### src/rtl/buff_uart_pkg.sv
// Shared definitions for the buffered UART register port: driver FSM states
// and the register map / status bit positions also used by the UART's decode.
package buff_uart_pkg;

  typedef enum logic [2:0] {
    IDLE,
    STAT_REQ,
    STAT_WAIT,
    RX_REQ,
    RX_WAIT,
    TX_WRITE
  } driver_state_t;

  typedef enum logic {
    SERVED_RX,
    SERVED_TX
  } last_served_t;

  localparam int RX_ADDR      = 0;
  localparam int TX_ADDR      = 1;
  localparam int STATUS_ADDR  = 2;
  localparam int RX_READY_BIT = 0;
  localparam int TX_READY_BIT = 1;

endpackage

### src/rtl/buff_uart_driver.sv
// Bus initiator that polls the UART status register and moves bytes between
// host valid/ready streams and the UART FIFOs. BUFF_UART_DRIVER_STATS_EN adds
// 16-bit rx_count/tx_count transfer counters.
module buff_uart_driver
  import buff_uart_pkg::*;
#(
  parameter int width          = 8,
  parameter int address_width  = 4,
  parameter int rx_address     = RX_ADDR,
  parameter int tx_address     = TX_ADDR,
  parameter int status_address = STATUS_ADDR,
  parameter int rx_ready_bit   = RX_READY_BIT,
  parameter int tx_ready_bit   = TX_READY_BIT
) (
  input  logic                     clock,
  input  logic                     reset,
  output logic                     read_enable,
  output logic                     write_enable,
  output logic [address_width-1:0] active_address,
  output logic [width-1:0]         data_in,
  input  logic [width-1:0]         data_out,
  input  logic [width-1:0]         tx_data,
  input  logic                     tx_valid,
  output logic                     tx_ready,
  output logic [width-1:0]         rx_data,
  output logic                     rx_valid,
  input  logic                     rx_ready
`ifdef BUFF_UART_DRIVER_STATS_EN
  ,
  output logic [15:0]              rx_count,
  output logic [15:0]              tx_count
`endif
);

  driver_state_t           state_q, state_d;
  last_served_t            last_served_q;
  logic                    tx_full_q, tx_full_d;
  logic [width-1:0]        tx_byte_q;
  logic                    tx_ready_q;
  logic                    rx_valid_q;
  logic [width-1:0]        rx_data_q;
  logic                    read_enable_q, write_enable_q;
  logic [address_width-1:0] active_address_q;
  logic [width-1:0]        data_in_q;
  logic                    rx_ok, tx_ok, tx_accept;

  assign tx_accept = tx_valid && tx_ready_q;

  // NOTE: every always_comb output gets a default first so no path leaves it unassigned (no latch).
  always_comb begin
    rx_ok     = data_out[rx_ready_bit] && !rx_valid_q;
    tx_ok     = data_out[tx_ready_bit] && tx_full_q;
    tx_full_d = tx_full_q;
    state_d   = state_q;

    if (tx_accept)
      tx_full_d = 1'b1;
    else if (state_q == TX_WRITE)
      tx_full_d = 1'b0;

    case (state_q)
      IDLE:      state_d = STAT_REQ;
      STAT_REQ:  state_d = STAT_WAIT;
      STAT_WAIT: begin
        if (rx_ok && tx_ok)
          state_d = (last_served_q == SERVED_TX) ? RX_REQ : TX_WRITE;
        else if (rx_ok)
          state_d = RX_REQ;
        else if (tx_ok)
          state_d = TX_WRITE;
        else
          state_d = STAT_REQ;
      end
      RX_REQ:    state_d = RX_WAIT;
      RX_WAIT:   state_d = STAT_REQ;
      TX_WRITE:  state_d = STAT_REQ;
      default:   state_d = IDLE;
    endcase
  end

  // Bus outputs are decoded from the next state so they come straight off flops.
  // NOTE: sequential state uses non-blocking assignments so all flops update from pre-edge values.
  always_ff @(posedge clock) begin
    if (reset) begin
      state_q          <= IDLE;
      last_served_q    <= SERVED_TX;
      tx_full_q        <= 1'b0;
      tx_byte_q        <= '0;
      tx_ready_q       <= 1'b0;
      rx_valid_q       <= 1'b0;
      rx_data_q        <= '0;
      read_enable_q    <= 1'b0;
      write_enable_q   <= 1'b0;
      active_address_q <= '0;
      data_in_q        <= '0;
    end else begin
      state_q    <= state_d;
      tx_full_q  <= tx_full_d;
      tx_ready_q <= !tx_full_d;

      if (tx_accept)
        tx_byte_q <= tx_data;

      if (state_q == TX_WRITE)
        last_served_q <= SERVED_TX;

      if (state_q == RX_WAIT) begin
        rx_data_q     <= data_out;
        rx_valid_q    <= 1'b1;
        last_served_q <= SERVED_RX;
      end else if (rx_valid_q && rx_ready) begin
        rx_valid_q <= 1'b0;
      end

      read_enable_q  <= (state_d == STAT_REQ) || (state_d == RX_REQ);
      write_enable_q <= (state_d == TX_WRITE);
      data_in_q      <= (state_d == TX_WRITE) ? tx_byte_q : '0;

      case (state_d)
        STAT_REQ: active_address_q <= address_width'(status_address);
        RX_REQ:   active_address_q <= address_width'(rx_address);
        TX_WRITE: active_address_q <= address_width'(tx_address);
        default:  active_address_q <= '0;
      endcase
    end
  end

`ifdef BUFF_UART_DRIVER_STATS_EN
  logic [15:0] rx_count_q, tx_count_q;

  always_ff @(posedge clock) begin
    if (reset) begin
      rx_count_q <= '0;
      tx_count_q <= '0;
    end else begin
      if (state_q == RX_WAIT)
        rx_count_q <= rx_count_q + 16'd1;
      if (state_q == TX_WRITE)
        tx_count_q <= tx_count_q + 16'd1;
    end
  end

  assign rx_count = rx_count_q;
  assign tx_count = tx_count_q;
`endif

  assign read_enable    = read_enable_q;
  assign write_enable   = write_enable_q;
  assign active_address = active_address_q;
  assign data_in        = data_in_q;
  assign tx_ready       = tx_ready_q;
  assign rx_valid       = rx_valid_q;
  assign rx_data        = rx_data_q;

endmodule
### config.mk
export PLATFORM = ihp-sg13g2
export DESIGN_NAME = buff_uart_driver
export DESIGN_NICKNAME = d
export VERILOG_FILES = /design/src/rtl/buff_uart_pkg.sv /design/src/rtl/buff_uart_driver.sv
export SDC_FILE = /design/constraint.sdc
export NUM_CORES = 1
export LEC_CHECK = 0
export BUFFER_PORTS_ARGS = -buffer_cell sg13g2_buf_2
export CORE_MARGIN = 24
export CORE_UTILIZATION = 25
export DETAILED_ROUTE_END_ITERATION = 10
export HOLD_SLACK_MARGIN = 0.06
export SLEW_MARGIN = 20
export SYNTH_ARGS = -nofsm -noshare
export SYNTH_HDL_FRONTEND = slang
export SYNTH_SLANG_ARGS = --single-unit
### constraint.sdc
create_clock -name clock -period 1.77 [get_ports clock]
set_input_delay 0.177 -clock clock [delete_from_list [all_inputs] [get_ports clock]]
set_output_delay 0.177 -clock clock [all_outputs]
set_load 0.03 [all_outputs]
# After elaboration in Yosys (flattened, before gate mapping)

Index checks and enable logic that the tools add are counted.
W data, S select, Z words.

Equality and inequality tests: 8
Reduce and logical (&&, ||, !) cells: 13
Bitwise operators: 1
Mux-type cells: 12

Operators by type and width:

| cell                 | count |
|---|---|
| $mux W3              | 4 |
| $pmux W3 S4          | 1 |
| $eq A3 B2 Y1 const B | 3 |
| $eq A3 B3 Y1 const B | 3 |
| $eq A3 B1 Y1 const B | 2 |
| $mux W1              | 6 |
| $logic_and A1 B1 Y1  | 5 |
| $pmux W2 S2          | 1 |
| $reduce_bool A2 Y1   | 2 |
| $logic_not A3 Y1     | 1 |
| $reduce_or A3 Y1     | 1 |
| $logic_not A1 Y1     | 2 |
| $reduce_or A2 Y1     | 1 |
| $logic_or A1 B1 Y1   | 1 |
| $not A1 Y1           | 1 |

Output and inout port bits: 24
Input bits: 20
Logic and storage cells: 45
Flip-flop bits (word level): 37

# Logic depth before layout (Yosys ltp)

Gate-level depths: netlist (run 1).

Word-level depth: 8
Gate-level depth with buffers: 4
Mapped depth without buffers: 3

# Worst setup path before layout (run 1)

No wires, ideal clock.

Path type: register to register
From: register rx_valid_q (netlist: rx_valid)
To: register data_in_q[0] (netlist: data_in[0])
Period minus slack after synthesis: 0.823 ns
Arrival: 0.696 ns
Setup slack: 0.947 ns
Cell stages (with the launch flop): 5
Path through: dfrbpq_1 > nand3b_1 > nand4_1 > buf_4 > nor3_2

Cells in the longest elaborated chain, start to end: 8
Elaborated cells on any way between the ends: 9
Classes of those cells: eq/ne: 1; mux: 3; bitwise: 1; reduce/logical: 4

RTL lines:

| item                                           | RTL line                                       | text |
|---|---|---|
| start: declaration                             | buff_uart_driver.sv:40                         | `logic rx_valid_q;` |
| start signal: assignment                       | buff_uart_driver.sv:90                         | `rx_valid_q <= 1'b0;` |
| start signal: assignment                       | buff_uart_driver.sv:109                        | `rx_valid_q <= 1'b1;` |
| start signal: assignment                       | buff_uart_driver.sv:112                        | `rx_valid_q <= 1'b0;` |
| $logic_not A1 Y1 *                             | buff_uart_driver.sv:51                         | `rx_ok = data_out[rx_ready_bit] && !rx_valid_q;` |
| $logic_and A1 B1 Y1 *                          | buff_uart_driver.sv:51                         |  |
| $mux W3 or $logic_and A1 B1 Y1 (tied branches) | buff_uart_driver.sv:67, buff_uart_driver.sv:65 |  |
| $mux W3 *                                      | buff_uart_driver.sv:65                         | `if (rx_ok && tx_ok)` |
| $pmux W3 S4 *                                  | buff_uart_driver.sv:61                         | `case (state_q)` |
| $eq A3 B3 Y1 *                                 | buff_uart_driver.sv:117                        | `data_in_q <= (state_d == TX_WRITE) ? tx_byte_q : '0;` |
| $not A1 Y1 (no source line) *                  | n/a                                            |  |
| $reduce_or A2 Y1 (no source line) *            | n/a                                            |  |
| end signal: assignment                         | buff_uart_driver.sv:117                        |  |
| end: declaration                               | buff_uart_driver.sv:44                         | `logic [width-1:0] data_in_q;` |

Mark *: on every way between the ends. The rest lies on a longest branch, timed or not.
A chain may end at the register's enable or synchronous reset.

# Worst setup path after layout (run 1)

From: register state_q[1]
To: register data_in_q[0] (netlist: data_in[0])

Cells in the longest elaborated chain, start to end: 6
Elaborated cells on any way between the ends: 11
Classes of those cells: eq/ne: 6; mux: 1; bitwise: 1; reduce/logical: 3

RTL lines:

| item                                             | RTL line                | text |
|---|---|---|
| start: declaration                               | buff_uart_driver.sv:35  | `driver_state_t state_q, state_d;` |
| start signal: assignment                         | buff_uart_driver.sv:97  | `state_q <= state_d;` |
| $eq A3 B3 Y1 or $logic_not A3 Y1 (tied branches) | buff_uart_driver.sv:61  |  |
| $reduce_or A3 Y1 (no source line)                | n/a                     |  |
| $pmux W3 S4 *                                    | buff_uart_driver.sv:61  |  |
| $eq A3 B3 Y1 *                                   | buff_uart_driver.sv:117 |  |
| $not A1 Y1 (no source line) *                    | n/a                     |  |
| $reduce_or A2 Y1 (no source line) *              | n/a                     |  |

Marked as above.

==> metrics.md, run 1 <==
| Metric | Value |
|---|---|
| Syn avg cell area | `18.4 µm²` |
| Clock latency on the worst-skew pair | `0.22 ns` |
| Total GRT Usage | `0.0326` |
| Critical path startpoint category | `register` |
| Sequential area share after synthesis | `0.630` |
| Number of global-route vias before repair | `1243` |
| Largest net degree at the start of global routing | `9` |
| Hold WS | `0.124 ns` |
| Post-DP HPWL | `4.22 mm` |
| Final setup skew | `0.00471 ns` |
| DR vias/cell | `4.88` |
| Clock slew seen by the registers of the worst setup and hold paths | `0.04 ns` |
| GPL Wtd Cong | `0.497` |
| Area growth, synth to finish | `28.1%` |
| CTS tree | `done` |
| Grt total ovfl | `0` |
| Worst setup path class | `reg2reg` |
| Core Footprint | `10200 µm²` |
| Initial antenna violation count | `0` |
| Clock tree buffer depth | `2` |
| Relative slew slack | `0.856` |
| Post-detailed-routing wire length | `5.19 mm` |
| Layout Utilization | `0.341` |
| CTS resizes | `0` |
| Setup crit start | `state_q[1]` |
| Critical Path AT | `1.20 ns` |
| Hold Path Stages | `3` |
| Peak supply drop | `6270 µV` |
| IO buf count | `41` |
| Warnings, synthesis | `1` |
| Req. time, crit path | `1.86 ns` |
| Most frequent cells in the layout | `buf_2, dfrbpq_1, tiehi, a21oi_1, nand2_1` |
| Clock root buffer master | `buf_4` |
| Iteration-0 DRC Markers | `38` |
| RSZ-0062 raised after global routing | `no` |
| R2r endpoint | `data_in[0]` |
| N_taps | `0` |
| Post-synthesis cell type count | `23` |
| First-pass GRT wire length | `7.93 mm` |
| Final #Nets | `254` |
| Leak Pwr | `432 nW` |
| Flops & latches, synth | `35` |
| R2R cell count | `4` |
| Clock Sinks | `35` |
| Total number of vias | `1156` |
| Row count | `26` |
| Multi-input combinational cell area | `829 µm²` |
| Fin crit share | `0.626` |
| Min Tclk post-route | `1.11 ns` |
| Number of remaining DRC errors | `0` |
| Share of layout cells above drive strength 1 | `0.253` |
| Die area | `23200 µm²` |
| Fill cells | `685` |
| Status | `completed` |
| PD cells | `450 nW/µm²` |
| Ys flop type | `dfrbpq_1` |
| I/O Pins | `44` |
| Origin of the critical flop-to-flop path | `state_q[1]` |
| Hold Crit Class | `in2reg` |
| Cts hold-fix bufs | `0` |
| Hold Vio Cnt, Final | `0` |
| Metal3 Wirelength | `2.42 mm` |
| Die height | `152 µm` |
| Width of the die | `152 µm` |
| Max-fanout violation count | `0` |
| H-tree levels | `3` |
| Slew Limit Fails | `0` |
| Setup repair bufs after CTS | `0` |
| Most common cell after layout, fill and taps aside | `buf_2` |
| Clock buffer count from CTS | `9` |
| Post-Layout Inst Area | `3490 µm²` |
| Routed WL per cell | `21.9 µm` |
| DR WL Metal4 | `14 µm` |
| Critical Path Sink | `data_in[0]` |
| Placed cell area | `3330 µm²` |
| # diodes | `0` |
| Mapped Area | `2720 µm²` |
| Fmax achieved | `0.902 GHz` |
| Finish-stage setup viols | `0` |
| Drt pass-1 iters | `4` |
| ANT nets after route | `0` |
| Reg-to-reg setup timing slack | `0.66 ns` |
| Critical-path maximum fanout | `6` |
| Synth Instances | `148` |
| Final setup TNS | `0 ns` |
| Crit end category | `register` |
| Max cap viols | `0` |
| Initial core utilization | `0.266` |
| Wl on Metal2 | `2.76 mm` |
| Dpl cells | `223` |
| Worst Tran Pin Value | `0.362 ns` |
| Layout Cells excl Fill | `237` |
| Reg area | `1710 µm²` |
## worst max-delay path, cell delays in order (launching register included)
cell and delay (ns):
dfrbpq_1 0.22, nor2b_2 0.13, nand4_1 0.34, buf_2 0.21, nor3_2 0.07
## worst min path at each step
stage                            start          to  slack (ns)
after floorplan           tx_byte_q[0]  data_in[0]        0.26
after global placement    tx_byte_q[5]  data_in[5]        0.27
after detailed placement  tx_byte_q[5]  data_in[5]        0.27
after CTS                  data_out[5]  rx_data[5]        0.11
after global routing       data_out[5]  rx_data[5]         0.1
final                      data_out[5]  rx_data[5]        0.12
## metrics by stage
stage	total power, mW	worst slack (ns)
after floorplan	1.17	0.947
after global placement	1.20	0.699
after detailed placement	1.21	0.676
after CTS	1.58	0.658
after global routing	1.64	0.540
final	1.57	0.662
## kinds of logic after synthesis
group	synth area share
AND/OR/NAND/NOR	0.204
buffers and inverters	0.0600
flip-flops	0.630
AO/OA/AOI/OAI	0.101
other	0.00533
## flip-flops by register name, summed over array words and instances, names as in the netlist
name and cells:
active_address 2, data_in 8, last_served_q 1, read_enable 1
rx_data 8, rx_valid 1, state_q 3, tx_byte_q 8
tx_full_q 1, tx_ready 1, write_enable 1
## area by class of cell
type	instances	share of cell area
Sequential cell	35	0.492
Tie cell	37	0.0770
Inverter	13	0.0203
Clock inverter	5	0.00780
Clock buffer	9	0.0375
Multi-Input combinational cell	87	0.238
Timing Repair Buffer	51	0.128
## metal layers
layer,share of wire,vias up,GRT usage
Metal5,0,-,0
Metal4,0.0027,0,0
Metal3,0.47,7,0.0532
Metal2,0.53,495,0.0800
Metal1,-,654,-
## synth_stat cells, drive strengths merged (2+ instances only)
| library cell | instances | area [µm²] |
|---|---|---|
| nand2 | 19 | 138 |
| nor2 | 5 | 36.3 |
| nand3b | 3 | 38.1 |
| dfrbpq | 35 | 1710 |
| buf | 11 | 92.5 |
| o21ai | 9 | 81.6 |
| a21oi | 20 | 181 |
| nand3 | 9 | 81.6 |
| inv | 13 | 70.8 |
| nor2b | 4 | 39.9 |
| nor3 | 8 | 131 |
| nand4 | 2 | 21.8 |
| and2 | 3 | 27.2 |
## where the power goes
part	total, mW	internal, mW	switching, mW
registers	1.10	1.09	0.00980
logic	0.0919	0.0325	0.0594
clock network	0.375	0.194	0.180
No activity file was read; power rests on OpenSTA's default activity.
==> run 2: changes to the inputs <==
==> constraint.sdc (replaced) <==
create_clock -name clock -period 1.1 [get_ports clock]
set_input_delay 0.11 -clock clock [delete_from_list [all_inputs] [get_ports clock]]
set_output_delay 0.11 -clock clock [all_outputs]
set_load 0.03 [all_outputs]
==> run 2 against run 1 <==
Compared with the run above:
- hold slack worse by 0.048 ns
- register-to-register slack worse by 0.54 ns
- sequential share of layout area fell by 3.0 points
- largest cell class unchanged
==> metrics.md, run 2 (synthesized netlist as in run 1, its figures left out) <==
| Metric | Value |
|---|---|
| Largest net degree at the start of global routing | `9 (unchanged)` |
| Hold Crit Class | `in2reg` |
| PD cells | `689 nW/µm² (+53%)` |
| Routed WL per cell | `21.2 µm (-3.5%)` |
| Iteration-0 DRC Markers | `58 (+53%)` |
| Clock Sinks | `35 (unchanged)` |
| Most common cell after layout, fill and taps aside | `buf_2` |
| Clock buffer count from CTS | `9 (unchanged)` |
| Critical-path maximum fanout | `7 (+1)` |
| Leak Pwr | `420 nW (-2.6%)` |
| Req. time, crit path | `1.19 ns (-0.67 ns)` |
| Placement Setup Slack | `0.147 ns (-0.530 ns)` |
| Final setup TNS | `0 ns (unchanged)` |
| Worst Tran Pin Value | `0.209 ns (-0.153 ns)` |
| DR vias/cell | `4.84 (-0.75%)` |
| Most frequent cells in the layout | `buf_2, dfrbpq_1, tiehi, a21oi_1, nand2_1` |
| Fmax achieved | `1.02 GHz (+13%)` |
| Status | `completed` |
| Post-DP HPWL | `4.27 mm (+1.2%)` |
| Fin crit share | `0.893 (+0.267)` |
| Max cap viols | `0 (unchanged)` |
| Clock latency on the worst-skew pair | `0.22 ns (about the same)` |
| GPL Wtd Cong | `0.498 (about the same)` |
| First-pass GRT wire length | `8.25 mm (+4.0%)` |
| Worst setup path class | `reg2reg` |
| Die height | `152 µm (unchanged)` |
| Critical path startpoint category | `register` |
| Post-detailed-routing wire length | `5.33 mm (+2.7%)` |
| N_taps | `0 (unchanged)` |
| Clock slew seen by the registers of the worst setup and hold paths | `0.04 ns (about the same)` |
| Crit end category | `register` |
| IO buf count | `41 (unchanged)` |
| Drt pass-1 iters | `4 (unchanged)` |
| Final setup skew | `0.00468 ns (-0.0000253 ns)` |
| Grt total ovfl | `0 (unchanged)` |
| Number of remaining DRC errors | `0 (unchanged)` |
| Fill cells | `678 (-1.0%)` |
| Min Tclk post-route | `0.982 ns (-0.126 ns)` |
| I/O Pins | `44 (unchanged)` |
| Relative slew slack | `0.917 (+0.0611)` |
| Row count | `26 (unchanged)` |
| Post-Layout Inst Area | `3710 µm² (+6.5%)` |
| Peak supply drop | `7120 µV (+13%)` |
| Critical path cell sequence | `nor2b_1, buf_1, nand3_1, a21oi_1` |
| Max stage delay on crit path | `0.25 ns (-0.09 ns)` |
| CTS tree | `done` |
| CTS resizes | `0 (unchanged)` |
| Die area | `23200 µm² (unchanged)` |
| H-tree levels | `3 (unchanged)` |
| Finish-stage setup viols | `0 (unchanged)` |
| Critical Path AT | `1.08 ns (-0.12 ns)` |
| # diodes | `0 (unchanged)` |
| Initial antenna violation count | `0 (unchanged)` |
| Clock tree buffer depth | `2 (unchanged)` |
| CP max-delay cell | `dfrbpq_1` |
| Share of layout cells above drive strength 1 | `0.238 (-0.0151)` |
| Hold Path Stages | `3 (unchanged)` |
| ANT nets after route | `0 (unchanged)` |
| Core Footprint | `10200 µm² (unchanged)` |
| Final #Nets | `269 (+5.9%)` |
| Area growth, synth to finish | `36.5%` |
| Hold Vio Cnt, Final | `0 (unchanged)` |
| Total GRT Usage | `0.0332 (+0.000632)` |
| Total number of vias | `1220 (+5.5%)` |
| Placed cell area | `3340 µm² (+0.44%)` |
| Setup WS post-layout | `0.118 ns (-0.544 ns)` |
| Number of global-route vias before repair | `1266 (+1.9%)` |
| Slew Limit Fails | `0 (unchanged)` |
| Width of the die | `152 µm (unchanged)` |
| Clock root buffer master | `buf_4` |
| Max-fanout violation count | `0 (unchanged)` |
| Initial core utilization | `0.266 (unchanged)` |
| Cts hold-fix bufs | `9 (+9)` |
| Setup repair bufs after CTS | `0 (unchanged)` |
| R2R cell count | `4 (unchanged)` |
| RSZ-0062 raised after global routing | `no` |
==> run 2: report_power, final <==
group | switching (mW) | total (mW) | internal (mW)
sequential | 0.0153 | 1.77 | 1.76
combinational | 0.100 | 0.178 | 0.0779
clock | 0.293 | 0.606 | 0.313
total | 0.408 | 2.56 | 2.15
==> run 2: worst max-delay path: cells and delay by family (launching register included) <==
kind,cells,cell delay [ns]
AOI/OAI and AO/OA,1,0.08
buffers and inverters,1,0.20
DFF,1,0.25
and+or+nand+nor,2,0.33
==> run 2: cell type report <==
class | count | area (µm²) | share of cell area
clock buffer | 9 | 131 | 0.0352
multi-input combinational | 87 | 829 | 0.223
sequential | 35 | 1710 | 0.462
clock inverter | 5 | 27.2 | 0.00733
tie | 37 | 269 | 0.0723
timing repair buffer | 66 | 673 | 0.181
inverter | 13 | 70.8 | 0.0191
==> run 2: worst paths after layout <==
check	startpoint	endpoint	slack, ns
max reg2reg	state_q[2]	rx_data[4]	0.12
max	state_q[2]	rx_data[4]	0.12
min reg2reg	tx_byte_q[6]	data_in[6]	0.28
min	tx_data[0]	tx_byte_q[0]	0.08
==> run 2: metrics by stage <==
step	utilization	std cells	power [mW]	hold WS (ns)
3_5_place_dp	0.327	225	1.94	0.276
5_1_grt	0.363	252	2.66	0.0608
6_report	0.363	252	2.56	0.0761
2_1_floorplan	-	183	1.89	0.216
4_1_cts	0.356	248	2.57	0.0605
3_3_place_gp	0.327	225	1.94	0.273
==> run 2: layer usage <==
metal | global-route usage | wire length [µm]
Metal2 | 0.0833 | 2840
Metal3 | 0.0529 | 2470
Metal4 | 0 | 21
Metal5 | 0 | 0
==> run 3: changes to the inputs <==
--- a/config.mk
+++ b/config.mk
@@ -5,8 +5,9 @@
 export SDC_FILE = /design/constraint.sdc
 export NUM_CORES = 1
 export LEC_CHECK = 0
+export ABC_AREA = 1
 export BUFFER_PORTS_ARGS = -buffer_cell sg13g2_buf_2
-export CORE_MARGIN = 24
+export CORE_MARGIN = 20
 export CORE_UTILIZATION = 25
 export DETAILED_ROUTE_END_ITERATION = 10
 export HOLD_SLACK_MARGIN = 0.06
==> run 3 against run 2 <==
Compared with the run above:
- sequential share of layout area grew 4.2 points
- power fell by 0.77%
- clock skew decreased by 0.0015 ns
- sequential power hardly changed
- die area down 13%
- maximum frequency fell by 2.9%
- via count is 16% lower
- synthesized area down 4.6%
- largest power group unchanged
==> metrics.md, run 3 <==
| Metric | Value |
|---|---|
| H-tree levels | `3 (unchanged)` |
| Reg-to-reg setup timing slack | `0.18 ns (+0.06 ns)` |
| Final #Nets | `255 (-5.2%)` |
| Peak supply drop | `6970 µV (-2.1%)` |
| Syn avg cell area | `18.0 µm² (-2.0%)` |
| Status | `completed` |
| Routed WL per cell | `19.4 µm (-8.5%)` |
| Clock tree buffer depth | `2 (unchanged)` |
| Flops & latches, synth | `35 (unchanged)` |
| Setup repair bufs after CTS | `0 (unchanged)` |
| ANT nets after route | `0 (unchanged)` |
| Hold Vio Cnt, Final | `0 (unchanged)` |
| Die area | `20100 µm² (-13%)` |
| Worst Tran Pin Value | `0.155 ns (-0.0533 ns)` |
| Ys flop type | `dfrbpq_1` |
| Fmax achieved | `0.988 GHz (-2.9%)` |
| Req. time, crit path | `1.20 ns (about the same)` |
| RSZ-0062 raised after global routing | `no` |
| Max-fanout violation count | `0 (unchanged)` |
| Number of global-route vias before repair | `1112 (-12%)` |
| CTS resizes | `0 (unchanged)` |
| Mapped Area | `2600 µm² (-4.6%)` |
| Largest net degree at the start of global routing | `9 (unchanged)` |
| Slew Limit Fails | `0 (unchanged)` |
| First-pass GRT wire length | `6.99 mm (-15%)` |
| DR vias/cell | `4.30 (-11%)` |
| PD cells | `746 nW/µm² (+8.3%)` |
| Most frequent cells in the layout | `buf_2, dfrbpq_1, tiehi, inv_1, a21oi_1` |
| Clock Sinks | `35 (unchanged)` |
| Die height | `142 µm (-6.8%)` |
| Final setup TNS | `0 ns (unchanged)` |
| Clock slew seen by the registers of the worst setup and hold paths | `0.04 ns (about the same)` |
| Initial antenna violation count | `0 (unchanged)` |
| Dpl cells | `223 (-0.89%)` |
| Post-detailed-routing wire length | `4.61 mm (-14%)` |
| Fin crit share | `0.920 (+0.0271)` |
| Critical path startpoint category | `primary input` |
| Width of the die | `142 µm (-6.8%)` |
| Reg area | `1710 µm² (unchanged)` |
| Area growth, synth to finish | `31.0%` |
| Multi-input combinational cell area | `653 µm² (-21%)` |
| Clock latency on the worst-skew pair | `0.22 ns (about the same)` |
| Critical Path AT | `1.11 ns (+0.03 ns)` |
| Worst setup path class | `in2reg` |
| Iteration-0 DRC Markers | `19 (-67%)` |
| Grt total ovfl | `0 (unchanged)` |
| Post-synthesis cell type count | `21 (-8.7%)` |
| Initial core utilization | `0.261 (-0.00502)` |
| Most common cell after layout, fill and taps aside | `buf_2` |
| GPL Wtd Cong | `0.512 (+2.9%)` |
| IO buf count | `41 (unchanged)` |
| N_taps | `0 (unchanged)` |
| Finish-stage setup viols | `0 (unchanged)` |
| I/O Pins | `44 (unchanged)` |
| Hold Startpoint | `rx_ready` |
| Synth cell count leaders | `dfrbpq_1, inv_1, a21oi_1` |
| Total number of vias | `1024 (-16%)` |
| # diodes | `0 (unchanged)` |
| Min Tclk post-route | `1.01 ns (+0.0298 ns)` |
| Hold Crit Class | `in2reg` |
| Relative slew slack | `0.938 (+0.0212)` |
| Setup crit start | `reset` |
| CTS tree | `done` |
| Share of layout cells above drive strength 1 | `0.244 (+0.00560)` |
| Cts hold-fix bufs | `1 (-8)` |
| Post-synth top area share | `0.660 (+0.0304)` |
| Hold WS | `0.0846 ns (+0.00845 ns)` |
| Row count | `26 (unchanged)` |
| Synth Instances | `144 (-2.7%)` |
| Max cap viols | `0 (unchanged)` |
| Drt pass-1 iters | `3 (-1)` |
| Warnings, synthesis | `1 (unchanged)` |
| Critical-path maximum fanout | `7 (unchanged)` |
| Number of remaining DRC errors | `0 (unchanged)` |
| Sequential area share after synthesis | `0.660 (+0.0304)` |
| Synth area leader | `dfrbpq_1` |
| Leak Pwr | `419 nW (-0.23%)` |
| Layout Cells excl Fill | `238 (-5.6%)` |
| Crit end category | `register` |
| Clock buffer count from CTS | `9 (unchanged)` |
| Post-DP HPWL | `3.73 mm (-13%)` |
| Fill cells | `674 (-0.59%)` |
| Origin of the critical flop-to-flop path | `state_q[1]` |
| Final setup skew | `0.00316 ns (-0.00152 ns)` |
| Clock root buffer master | `buf_4` |
| Total GRT Usage | `0.0342 (+0.00104)` |
| Layout Utilization | `0.342 (-0.0210)` |
| Leading post-synthesis cells by cell area | `dfrbpq_1, a21oi_1, o21ai_1` |
| Most common cell in the synthesized netlist | `dfrbpq_1` |
| Core Footprint | `9950 µm² (-2.8%)` |
run 3: through the flow:
step	cell area (µm²)	worst slack, ns	power, mW
after global routing	3400	0.0244	2.64
final	3400	0.0879	2.54
after floorplan	2850	0.323	1.89
after global placement	3230	0.237	1.95
after CTS	3400	0.0809	2.57
after detailed placement	3230	0.186	1.95
run 3: cells by family after synthesis:
group	after synthesis	share of synthesized area
buffers and inverters	33	0.0825
other	2	0.00559
and+or+nand+nor	37	0.122
AOI/OAI and AO/OA	37	0.129
DFF	35	0.660
run 3: power breakdown:
part | internal (mW) | switching, mW
clock network | 0.313 | 0.293
registers | 1.77 | 0.0140
logic | 0.0552 | 0.0922
run 3: final timing paths:
check,cells past startpoint,endpoint
max reg2reg,6,data_in[6]
min reg2reg,2,data_in[1]
max,7,rx_data[5]
min,3,rx_valid
run 3: routing by layer:
layer	vias up	global-route usage	wire (µm)
Metal1	627	-	-
Metal2	395	0.0808	2450
Metal3	2	0.0587	2140
Metal4	0	0	21
Metal5	-	0	0
run 3: worst max-delay path, cell delays in order:
cell	delay, ns
dlygate4sd3_1	0.36
buf_2	0.10
inv_1	0.11
buf_2	0.15
buf_1	0.14
o21ai_1	0.06
a21oi_1	0.07
run 3: final cells by class:
| cell class | count | area share |
|---|---|---|
| clock buffer | 9 | 0.0384 |
| clock inverter | 5 | 0.00800 |
| multi-input combinational | 74 | 0.192 |
| tie | 37 | 0.0789 |
| inverter | 27 | 0.0448 |
| timing repair buffer | 51 | 0.134 |
| sequential | 35 | 0.504 |
